$ cat src/rtl/wb_arb_pkg.sv
// Shared constants and types for the Wishbone burst arbiter.
package wb_arb_pkg;

    localparam logic [2:0] CTI_CLASSIC = 3'b000;
    localparam logic [2:0] CTI_CONST   = 3'b001;
    localparam logic [2:0] CTI_INCR    = 3'b010;
    localparam logic [2:0] CTI_END     = 3'b111;

    localparam logic [1:0] BTE_LINEAR  = 2'b00;

    typedef enum logic {ST_IDLE, ST_BUSY} state_e;

endpackage

$ cat src/rtl/rr_priority_pick.sv
// Combinational round-robin picker: first request at or after ptr_i, cyclic.
module rr_priority_pick #(
    parameter int N = 2,
    localparam int PW = $clog2(N)
) (
    input  logic [N-1:0]  req_i,
    input  logic [PW-1:0] ptr_i,
    output logic [N-1:0]  gnt_o
);

    logic [PW:0]   sum;
    logic [PW-1:0] idx;
    logic          found;

    // Walk the requesters starting at the pointer and take the first one.
    always_comb begin
        gnt_o = '0;
        found = 1'b0;
        sum   = '0;
        idx   = '0;
        for (int off = 0; off < N; off++) begin
            sum = {1'b0, ptr_i} + (PW+1)'(off);
            if (sum >= (PW+1)'(N)) sum = sum - (PW+1)'(N);
            idx = sum[PW-1:0];
            if (!found && req_i[idx]) begin
                gnt_o[idx] = 1'b1;
                found      = 1'b1;
            end
        end
    end

endmodule

$ cat src/rtl/wb_burst_arbiter.sv
// Round-robin Wishbone B4 arbiter: cycle-atomic grants, ack timeout, beat/burst statistics.
module wb_burst_arbiter
    import wb_arb_pkg::*;
#(
    parameter int NUM_MASTERS = 2,
    parameter int ADR_WIDTH   = 30,
    parameter int DAT_WIDTH   = 32,
    parameter int SEL_WIDTH   = 4,
    parameter int TIMEOUT     = 255,
    parameter int CNT_WIDTH   = 32
) (
    input  logic                             clk,
    input  logic                             reset,
    input  logic [NUM_MASTERS*ADR_WIDTH-1:0] m_adr,
    input  logic [NUM_MASTERS*DAT_WIDTH-1:0] m_dat_w,
    output logic [DAT_WIDTH-1:0]             m_dat_r,
    input  logic [NUM_MASTERS*SEL_WIDTH-1:0] m_sel,
    input  logic [NUM_MASTERS-1:0]           m_cyc,
    input  logic [NUM_MASTERS-1:0]           m_stb,
    input  logic [NUM_MASTERS-1:0]           m_we,
    input  logic [NUM_MASTERS*3-1:0]         m_cti,
    input  logic [NUM_MASTERS*2-1:0]         m_bte,
    output logic [NUM_MASTERS-1:0]           m_ack,
    output logic [NUM_MASTERS-1:0]           m_err,
    output logic [ADR_WIDTH-1:0]             s_adr,
    output logic [DAT_WIDTH-1:0]             s_dat_w,
    output logic [SEL_WIDTH-1:0]             s_sel,
    output logic                             s_cyc,
    output logic                             s_stb,
    output logic                             s_we,
    output logic [2:0]                       s_cti,
    output logic [1:0]                       s_bte,
    input  logic [DAT_WIDTH-1:0]             s_dat_r,
    input  logic                             s_ack,
    input  logic                             s_err,
    output logic [NUM_MASTERS-1:0]           grant,
    output logic [CNT_WIDTH-1:0]             beat_count,
    output logic [CNT_WIDTH-1:0]             burst_count,
    output logic [CNT_WIDTH-1:0]             timeout_count
);

    localparam int PW = $clog2(NUM_MASTERS);
    localparam int TW = 16;

    state_e               state_q, state_d;
    logic [NUM_MASTERS-1:0] grant_q, grant_d;
    logic [PW-1:0]        ptr_q, ptr_d;
    logic [TW-1:0]        tmo_q, tmo_d;
    logic [CNT_WIDTH-1:0] beat_q, burst_q, tcnt_q;

    logic [NUM_MASTERS-1:0] pick_gnt;
    logic [PW-1:0]        owner;
    logic                 busy, stb_raw, tmo_fire, beat;

    rr_priority_pick #(.N(NUM_MASTERS)) u_pick (
        .req_i (m_cyc),
        .ptr_i (ptr_q),
        .gnt_o (pick_gnt)
    );

    // Encode the one-hot grant into an index for the slave-side muxes.
    always_comb begin
        owner = '0;
        for (int i = 0; i < NUM_MASTERS; i++)
            if (grant_q[i]) owner = PW'(i);
    end

    assign busy     = |grant_q;
    assign stb_raw  = busy & m_stb[owner];
    // Fires only on the cycle the wait reaches TIMEOUT; a real ack/err that cycle wins.
    assign tmo_fire = stb_raw & ~s_ack & ~s_err & (tmo_q == TW'(TIMEOUT - 1));
    assign beat     = stb_raw & s_ack & ~s_err;

    // Slave side follows the owner combinationally; quiet when nobody is granted.
    always_comb begin
        s_adr   = '0;
        s_dat_w = '0;
        s_sel   = '0;
        s_cyc   = 1'b0;
        s_we    = 1'b0;
        s_cti   = '0;
        s_bte   = '0;
        if (busy) begin
            s_adr   = m_adr[int'(owner)*ADR_WIDTH +: ADR_WIDTH];
            s_dat_w = m_dat_w[int'(owner)*DAT_WIDTH +: DAT_WIDTH];
            s_sel   = m_sel[int'(owner)*SEL_WIDTH +: SEL_WIDTH];
            s_cyc   = m_cyc[owner];
            s_we    = m_we[owner];
            s_cti   = m_cti[int'(owner)*3 +: 3];
            s_bte   = m_bte[int'(owner)*2 +: 2];
        end
    end

    assign s_stb   = stb_raw & ~tmo_fire;
    assign m_ack   = grant_q & {NUM_MASTERS{beat}};
    assign m_err   = grant_q & {NUM_MASTERS{stb_raw & (s_err | tmo_fire)}};
    assign m_dat_r = s_dat_r;

    assign grant         = grant_q;
    assign beat_count    = beat_q;
    assign burst_count   = burst_q;
    assign timeout_count = tcnt_q;

    // Wait counter restarts on every termination and whenever stb is low.
    always_comb begin
        tmo_d = tmo_q + TW'(1);
        if (!stb_raw || s_ack || s_err || tmo_fire) tmo_d = '0;
    end

    // Grant FSM: hold the owner for its whole cycle, then one idle cycle before the next.
    always_comb begin
        state_d = state_q;
        grant_d = grant_q;
        ptr_d   = ptr_q;
        case (state_q)
            ST_IDLE: begin
                if (|m_cyc) begin
                    grant_d = pick_gnt;
                    state_d = ST_BUSY;
                end
            end
            ST_BUSY: begin
                if (!m_cyc[owner]) begin
                    grant_d = '0;
                    state_d = ST_IDLE;
                    ptr_d   = (owner == PW'(NUM_MASTERS - 1)) ? '0 : owner + PW'(1);
                end
            end
            default: state_d = ST_IDLE;
        endcase
    end

    // State, pointer, timeout and statistics registers.
    always_ff @(posedge clk) begin
        if (reset) begin
            state_q <= ST_IDLE;
            grant_q <= '0;
            ptr_q   <= '0;
            tmo_q   <= '0;
            beat_q  <= '0;
            burst_q <= '0;
            tcnt_q  <= '0;
        end else begin
            state_q <= state_d;
            grant_q <= grant_d;
            ptr_q   <= ptr_d;
            tmo_q   <= tmo_d;
            if (beat)                      beat_q  <= beat_q + CNT_WIDTH'(1);
            if (beat && s_cti == CTI_END)  burst_q <= burst_q + CNT_WIDTH'(1);
            if (tmo_fire)                  tcnt_q  <= tcnt_q + CNT_WIDTH'(1);
        end
    end

endmodule
$ cat config.mk
export PLATFORM = ihp-sg13g2
export DESIGN_NAME = wb_burst_arbiter
export DESIGN_NICKNAME = d
export VERILOG_FILES = /design/src/rtl/wb_arb_pkg.sv /design/src/rtl/rr_priority_pick.sv /design/src/rtl/wb_burst_arbiter.sv
export SDC_FILE = /design/constraint.sdc
export NUM_CORES = 1
export LEC_CHECK = 0
export ABC_AREA = 1
export ABC_CLOCK_PERIOD_IN_PS = 3300
export BUFFER_PORTS_ARGS = -buffer_cell sg13g2_buf_1
export CAP_MARGIN = 20
export CORE_MARGIN = 24
export CORE_UTILIZATION = 51
export CTS_CLUSTER_SIZE = 7
export DETAILED_ROUTE_END_ITERATION = 10
export GPL_TIMING_DRIVEN = 0
export PLACE_DENSITY = 0.88
export SLEW_MARGIN = 10
export SYNTH_ARGS = -nofsm -noshare
export SYNTH_HDL_FRONTEND = slang
export SYNTH_HIERARCHICAL = 1
export SYNTH_SLANG_ARGS = --single-unit
$ cat constraint.sdc
create_clock -name clk -period 3.3 [get_ports clk]
set_input_delay 0.33 -clock clk [delete_from_list [all_inputs] [get_ports clk]]
set_output_delay 0.33 -clock clk [all_outputs]
set_load 0.005 [all_outputs]
# Word level (Yosys, flattened, before mapping)
# Index checks and enable logic that the tools add are counted.
dict set report classes {
  add_sub_neg 8
  multipliers 2
  magnitude_cmp 7
  n_eq_ne 4
  shifts 5
  mux 34
  n_bitwise 17
  n_reduce_logical 14
}
# cell count
set ops {}
lappend ops {{32-bit by 1-bit adder with 32-bit output, second input constant} 3}
lappend ops {{64-bit by 7-bit variable part select with 32-bit output} 1}
lappend ops {{60-bit by 7-bit variable part select with 30-bit output} 1}
lappend ops {{32-bit 2-to-1 mux} 1}
lappend ops {{30-bit 2-to-1 mux} 1}
lappend ops {{1-bit 2-to-1 mux} 21}
lappend ops {{16-bit by 1-bit adder with 16-bit output, second input constant} 1}
lappend ops {{16-bit by 8-bit equality test with 1-bit output, second input constant} 1}
lappend ops {{2-bit 2-to-1 mux} 5}
lappend ops {{1-bit AND} 8}
lappend ops {{8-bit by 4-bit variable part select with 4-bit output} 1}
lappend ops {{1-bit by 2-bit < comparator with 1-bit output, second input constant} 3}
lappend ops {{2-bit OR reduction} 3}
lappend ops {{6-bit by 4-bit variable part select with 3-bit output} 1}
lappend ops {{1-bit by 4-bit multiplier with 5-bit output, second input constant} 1}
lappend ops {{1-bit inverter} 5}
lappend ops {{2-bit AND} 2}
lappend ops {{1-bit logical AND} 4}
lappend ops {{4-bit 2-to-1 mux} 1}
lappend ops {{2-bit inequality test, second input constant} 2}
lappend ops {{2-bit case mux with 2 select lines} 1}
lappend ops {{2-bit AND reduction} 2}
lappend ops {{4-bit by 3-bit variable part select with 2-bit output} 1}
lappend ops {{3-bit equality test, second input constant} 1}
lappend ops {{other kinds (14)} 20}
dict set report word_totals {
  ff_bits 116
  in_bits 184
  output_inout_bits 208
  wordCells 98
}

# Logic depth before layout (Yosys ltp)
# Gate-level depths: netlist of run 1.
dict set report depth {
  depth_word 11
  depth_mapped 25
  depth_no_buf 24
}

# Cells and area by module
# The synthesis of run 1 kept the hierarchy.
# mod instances cells_each area_per_inst_um2 seq_area_each_um2
set modules_own_cells {}
lappend modules_own_cells {wb_burst_arbiter 1 932 12031.3 5682.7}
lappend modules_own_cells {rr_priority_pick 1 5 54.4 0.0}

# Worst setup path before layout of run 1
# No wires, ideal clock.
dict set report synth_timing {
  kind {input to register}
  startpoint {in m_stb[0]}
  endpoint {reg beat_q[30] (netlist: beat_count[30])}
  setup_time_ps 118
  arrival_ps 2155
  required_ps 3182
  path_slack_ps 1027
  stages 16
  path_buffers 1
  cell_sequence {nand3_1 -> nand2_2 -> nand3_1 -> buf_4 -> nor3_2 -> nand4_1 -> nor3_2 -> nand4_1 -> nor3_2 -> nand3_1 -> nor3_2 -> nand3_1 -> nor3_2 -> and2_1 -> nor2_1 -> nor2b_2}
}
dict set report synth_between {
  elab_chain_len 5
}
# element line_no
set synth_lines {}
lappend synth_lines {{from (decl)} wb_burst_arbiter.sv:19} ;# input logic [NUM_MASTERS-1:0] m_stb,
lappend synth_lines {{1-bit 2-to-1 mux (not written as such) (2 in series)} wb_burst_arbiter.sv:69} ;# assign stb_raw = busy & m_stb[owner];
lappend synth_lines {{1-bit AND} wb_burst_arbiter.sv:69}
lappend synth_lines {{1-bit AND (2 in series)} wb_burst_arbiter.sv:72} ;# assign beat = stb_raw & s_ack & ~s_err;
lappend synth_lines {{to (signal assigned)} wb_burst_arbiter.sv:148} ;# if (beat) beat_q <= beat_q + CNT_WIDTH'(1);
lappend synth_lines {{to (decl)} wb_burst_arbiter.sv:49} ;# logic [CNT_WIDTH-1:0] beat_q, burst_q, tcnt_q;
# No other way between the ends. The select of a mux whose other input is x is not followed.
# A chain may end at the register's enable or synchronous reset.

# Final worst setup path of run 1
dict set report layout_timing {
  startpoint {reg grant_q[1] (netlist: grant[1])}
  endpoint {reg beat_q[30] (netlist: beat_count[30])}
}
dict set report layout_between {
  elab_chain_len 6
  word_cells_on_any_way 7
  cone_classes {mux: 3; bitwise: 3; reduce/logical: 1}
}
# element line_no
set layout_lines {}
lappend layout_lines {{from (decl)} wb_burst_arbiter.sv:46} ;# logic [NUM_MASTERS-1:0] grant_q, grant_d;
lappend layout_lines {{from (signal assigned)} wb_burst_arbiter.sv:145} ;# grant_q <= grant_d;
lappend layout_lines {{1-bit 2-to-1 mux} wb_burst_arbiter.sv:65} ;# if (grant_q[i]) owner = PW'(i);
lappend layout_lines {{1-bit 2-to-1 mux (not written as such) (2 in series)} wb_burst_arbiter.sv:69}
lappend layout_lines {{1-bit AND *} wb_burst_arbiter.sv:69}
lappend layout_lines {{1-bit AND * (2 in series)} wb_burst_arbiter.sv:72}
# Mark *: on every way between the ends. The rest lies on a longest branch, timed or not. The select of a mux whose other input is x is not followed.

==> results of run 1 <==
cell families after synthesis:
kind of cell | count (synthesis) | share of synthesized area, %
other cells | 1 | 0.0601
simple gates | 489 | 33.8
compound gates | 95 | 7.22
buf+inv | 236 | 11.9
flops | 116 | 47.0
critical path: stages, from the launching register on:
cell,delay (ns)
dfrbpq_1,0.18
buf_8,0.08
buf_2,0.13
inv_4,0.04
nand3_1,0.09
nand2_2,0.07
nand3_1,0.09
buf_4,0.10
buf_1,0.16
nor3_2,0.20
nand4_1,0.13
buf_2,0.12
nor3_2,0.11
nand4_1,0.22
nor3_2,0.20
nand3_1,0.18
nor3_2,0.18
nand3_1,0.19
nor3_2,0.21
and2_1,0.15
nor2_1,0.04
nor2b_2,0.04
worst paths after layout:
kind               endpoint  slack, ns
min                 state_q       0.27
max          beat_count[30]       0.27
min reg2reg        tmo_q[0]       0.29
max reg2reg  beat_count[30]       0.27
Yosys cell counts, types with 3 or more instances:
master	number
inv_1	168
nand2_1	142
nor2_1	135
dfrbpq_1	116
nor3_1	114
o21ai_1	76
buf_1	61
nand3_1	25
nor2b_1	19
nand4_1	18
a21oi_1	17
nor3_2	10
and2_1	7
nor4_1	6
and3_1	3
nand2_2	3
power by group:
part | switching (W) | internal [W]
Combinational | 0.000146 | 0.0000877
Sequential | 0.00000247 | 0.00191
Clock | 0.000554 | 0.00144
final cells by class:
type                    count  area [um2]
plain buffers              64         490
clock buffers              49        1500
clock inverters            12        65.3
fillers                  1099        5860
inverters                 172         951
multi-input cells         584        4960
flip-flops and latches    116        5680
tie cells                 116         842
repair buffers            395        2870
sequential cells by signal, indices dropped and copies added (netlist names):
name / cells
beat_count: 32
burst_count: 32
timeout_count: 32
tmo_q: 16
grant: 2
ptr_q: 1
state_q: 1
what timing repair did:
| item | in CTS | in global routing |
|---|---|---|
| gates resized for setup | 0 | 1 |
| setup buffers | 0 | 9 |
| endpoints found under the setup margin | 0 | 4 |
layer usage:
metal | global-route usage, % | share of wire, %
Metal2 | 31.1 | 49
Metal5 | 0.0758 | 0.40
Metal4 | 0.754 | 5.4
Metal3 | 20.5 | 46
through the flow:
stage | area [um2] | std cells | setup TNS, ns | hold slack (ns) | power, W
after floorplan | 12900 | 1052 | 0 | 0.256 | 0.00202
after global placement | 15500 | 1410 | 0 | 0.272 | 0.00214
after detailed placement | 15700 | 1438 | 0 | 0.280 | 0.00216
after CTS | 17300 | 1499 | 0 | 0.245 | 0.00415
after global routing | 17400 | 1508 | -0.0344 | 0.272 | 0.00425
final | 17400 | 1508 | 0 | 0.266 | 0.00414
==> out/qor.csv, run 1 <==
metric;value;unit
largest net degree at the start of global routing;17;
Clock Path Buffers;3;
Synth area leader;dfrbpq_1;
WL final;40900;um
CP Max Fanout;8;
1st-iter DRT viols;503;
first-pass GRT wire length;57900;um
pre-CTS WS;0.194;ns
H-tree lvl count;5;
vias in the first global route;7319;
Initial Util;52.0;%
Rel. slew slack;88.4;%
Hold Crit Class;primary input to flop;
Inserted Diodes;0;
slew at the pin with the worst max-slew slack;0.291;ns
sequential element share of the synthesized area;47.0;%
hpwl dp;34900;um
max-fanout violation count;1;
share of cells above drive strength 1;5.11;%
reg2reg start;grant[1];
drt drc;0;
Arrival @ worst endpoint;3.27;ns
type of the worst setup path;flop to flop;
origin of the worst setup path;grant[1];
total track usage;12.8;%
overall die area;0.0408;mm2
cts hold-fix bufs;0;
Leak Pwr;464;nW
syn_area_per_cell;12.9;um2
P&R area growth vs syn;43.6;%
final setup margin;0.270;ns
Startpoint Class;flop;
Mapped Cells;937;
Tmin final;3.03;ns
latest clock arrival within the worst-skew pair;0.36;ns
Setup Skew;0.00391;ns
tap cells;0;
Power Density;239;mW/mm2
Final nets;1682;
Reg2Reg Depth;21;
Final Hold Viols;0;
Die Wd;202;um
Metal4 wire len;2210;um
Pre-antenna DRT Iters;5;
fin. max-slew vios;0;
I/O pin total;392;
initial antenna violation count;0;
synth warn;4;
routability congestion estimate from global placement;0.777;
Root Buffer;buf_8;
via/cell ratio;5.18;
flops & latches, synth;116;
core area;0.0232;mm2
final core utilization;74.8;%
maximum vdd drop;9450;uV
Metal2 Wirelength;19900;um
Routed Antenna Nets;0;
Most used DFF post-synth;dfrbpq_1;
port bufs;358;
worst hold path depth;3;
Yosys top cell area share;47.0;%
synthesized area;0.0121;mm2
std cell rows;40;
routed vias;7808;
required time of the critical path;3.54;ns
final worst-path cycle share;91.8;%
clk sinks;116;
setup violators final;0;
Reg clk slew, reported paths;0.02;ns
DR WL Metal3;18600;um
CTS Buf Count;49;
CTS tree;built;
HP Start;m_cyc[1];
Yosys cell types;27;
endpoint kind of the worst setup timing path;flop;
most frequent cells in the layout;buf_1 (454), inv_1 (180), nand2_1 (142);
Fmax achieved;0.330;GHz
failing checks;max-fanout violations;
gr ovfl total;0;
status;complete, but fails checks;
routed len/inst;27.1;um
max-cap viol count;0;
Die Y;202;um
commonest non-fill, non-tap cell in the layout;buf_1;
dominant cells by area after synthesis;dfrbpq_1 (47%), nor3_1 (8.6%), nand2_1 (8.5%);
Note: power is estimated with default switching activity, not from simulation.
==> run 2, diff against run 1 <==
ABC_AREA = not set   (was 1)
CORE_UTILIZATION = 53   (was 51)
PLACE_DENSITY = 0.95   (was 0.88)
==> out/qor.csv, run 2 <==
metric;value;unit;change
status;complete, but fails checks;;
failing checks;max-fanout violations;;
P&R area growth vs syn;40.6;%;
CTS tree;built;;
core area;0.0237;mm2;+2.2%
sequential element share of the synthesized area;43.5;%;-3.5 points
Bufs and invs on worst path;5;;-1
port bufs;358;;unchanged
postcts setup bufs;0;;unchanged
CP max stage delay;0.32;ns;+0.10 ns
Arrival @ worst endpoint;2.28;ns;-0.99 ns
total track usage;15.1;%;+2.3 points
Worst path slowest cell;nor4_2;;
Fmax achieved;0.383;GHz;+16%
clk sinks;116;;unchanged
I/O pin total;392;;unchanged
Initial Util;55.0;%;+3.0 points
largest net degree at the start of global routing;17;;unchanged
Startpoint Class;flop;;
Post-synth top cells;dfrbpq_1 (116), nor2_1 (99), inv_1 (96);;
Final Hold Viols;0;;unchanged
max-cap viol count;0;;unchanged
Pre-antenna DRT Iters;5;;unchanged
total power;0.00421;W;+1.7%
routability congestion estimate from global placement;0.708;;-8.9%
Tmin final;2.61;ns;-0.420 ns
setup TNS;0;ns;unchanged
Metal4 wire len;4580;um;+110%
Final nets;1641;;-2.4%
Die Wd;205;um;+1.5%
final setup margin;0.690;ns;+0.420 ns
cell mode on critical path;buf_1;;
DR WL Metal3;20000;um;+7.5%
Leak Pwr;472;nW;+1.7%
final worst-path cycle share;79.1;%;-13 points
tap cells;0;;unchanged
Metal2 Wirelength;24000;um;+20%
CP Cell Sequence;buf_8 > buf_1 > nand3b_1 > a21o_1 > buf_4 > buf_1 > nor4_2 > nor2_1 > nor2_1 > buf_1;;
Setup Skew;0.0105;ns;+0.00659 ns
share of cells above drive strength 1;4.70;%;-0.40 points
std cell rows;40;;unchanged
drt drc;0;;unchanged
gr ovfl total;0;;unchanged
cts hold-fix bufs;0;;unchanged
RSZ-0062 raised after global routing;false;;
Mapped Cells;892;;-4.8%
Clock Path Buffers;3;;unchanged
setup violators final;0;;unchanged
Post-CTS Resized;0;;unchanged
H-tree lvl count;5;;unchanged
Routed Antenna Nets;0;;unchanged
latest clock arrival within the worst-skew pair;0.37;ns;about the same
maximum vdd drop;4720;uV;-50%
slew at the pin with the worst max-slew slack;0.384;ns;+0.0921 ns
Design Area, Final;0.0184;mm2;+5.7%
syn_area_per_cell;14.6;um2;+13%
first-pass GRT wire length;70200;um;+21%
placed instance area;0.0168;mm2;+6.8%
most frequent cells in the layout;buf_1 (494), dfrbpq_1 (116), tiehi (116);;
WL final;48800;um;+19%
dominant cells by area after synthesis;dfrbpq_1 (44%), a22oi_1 (6.1%), nor2_1 (5.5%);;
synthesized area;0.0131;mm2;+8.0%
1st-iter DRT viols;883;;+76%
routed vias;9104;;+17%
Die Y;205;um;+1.5%
flops & latches, synth;116;;unchanged
Yosys cell types;32;;+19%
CTS Buf Count;49;;unchanged
required time of the critical path;2.97;ns;-0.57 ns
via/cell ratio;6.21;;+20%
most instantiated library cell after synthesis;dfrbpq_1;;
overall die area;0.0420;mm2;+3.0%
initial antenna violation count;0;;unchanged
Most used DFF post-synth;dfrbpq_1;;
pre-CTS WS;1.06;ns;+0.869 ns
final core utilization;77.4;%;+2.6 points
Reg clk slew, reported paths;0.02;ns;about the same
Yosys top cell area share;43.5;%;-3.5 points
type of the worst setup path;flop to primary output;;
endpoint kind of the worst setup timing path;primary output;;
CP Max Fanout;8;;unchanged
Synth area leader;dfrbpq_1;;
Rel. slew slack;84.7;%;-3.7 points
routed len/inst;33.3;um;+23%
crit-path leading delay family;simple AND/OR/NAND/NOR gates;;
Hold Crit Class;primary input to flop;;
fin. max-slew vios;0;;unchanged
vias in the first global route;8409;;+15%
synth warn;4;;unchanged
Root Buffer;buf_8;;
Power Density;230;mW/mm2;-3.9%
Inserted Diodes;0;;unchanged
commonest non-fill, non-tap cell in the layout;buf_1;;
Layout fillers;912;;-17%
max-fanout violation count;1;;unchanged
hpwl dp;37400;um;+7.0%
-- run 2: cell count changes after synthesis, sizes merged, moves of 17 or more --
cell	before	now
a21oi	19	36
a22oi	0	73
buf	64	108
inv	172	96
mux2	0	24
nand2	145	36
nand4	18	36
nor2	137	99
nor3	124	17
o21ai	76	35
or3	0	23
xnor2	0	27
xor2	0	29
-- run 2: through the flow --
stage	instances	hold WS [ns]
5_1_grt	1467	0.229
4_1_cts	1467	0.193
6_report	1467	0.229
3_3_place_gp	1365	0.306
2_1_floorplan	1007	0.299
3_5_place_dp	1406	0.324
-- run 2: path summary, 6_finish.rpt --
path / to / startpoint / cells after the start / slack, ns
worst max-delay path: m_err[1] / grant[0] / 10 / 0.69
worst max register to register: timeout_count[30] / grant[0] / 12 / 0.99
worst min register to register: tmo_q[15] / tmo_q[15] / 2 / 0.34
worst min-delay path: state_q / m_cyc[0] / 3 / 0.23
-- run 2: kinds of logic after synthesis --
group           after synthesis  share of synthesized area (%)
xor+xnor                     56                           6.23
mux                          24                           3.34
other cells                   1                         0.0556
flops                       116                           43.5
simple gates                342                           24.9
compound gates              149                           11.5
buf+inv                     204                           10.4
-- run 2: final cells by class --
class,instances,area (um2),area share (%)
Clock buffer,49,1500,8.19
Buffer,108,838,4.57
Multi-Input combinational cell,571,6010,32.7
Timing Repair Buffer,399,2900,15.8
Inverter,96,523,2.85
Tie cell,116,842,4.59
Sequential cell,116,5680,31.0
Clock inverter,12,65.3,0.356
-- run 2: power breakdown --
group          switching (W)  total (W)  internal [W]
clock network       0.000594    0.00204       0.00145
logic               0.000163   0.000261     0.0000975
registers         0.00000271    0.00191       0.00191
-- run 2: worst register-to-register path, stage by stage (launching register included) --
cell,delay [ns]
dfrbpq_1,0.23
buf_8,0.10
buf_1,0.19
nand3b_1,0.29
a21o_1,0.18
buf_4,0.08
buf_1,0.18
or3_1,0.19
buf_2,0.10
buf_2,0.09
buf_1,0.18
nor3_1,0.18
mux2_1,0.20
-- run 2: per-layer routing --
| layer | share of wire (%) | global-route usage [%] | vias to the layer above |
|---|---|---|---|
| Metal2 | 49 | 39.6 | 4224 |
| Metal3 | 41 | 22.0 | 719 |
| Metal4 | 9.4 | 0.892 | 22 |
| Metal5 | 0.54 | 0.0665 | - |
| Metal1 | - | - | 4139 |
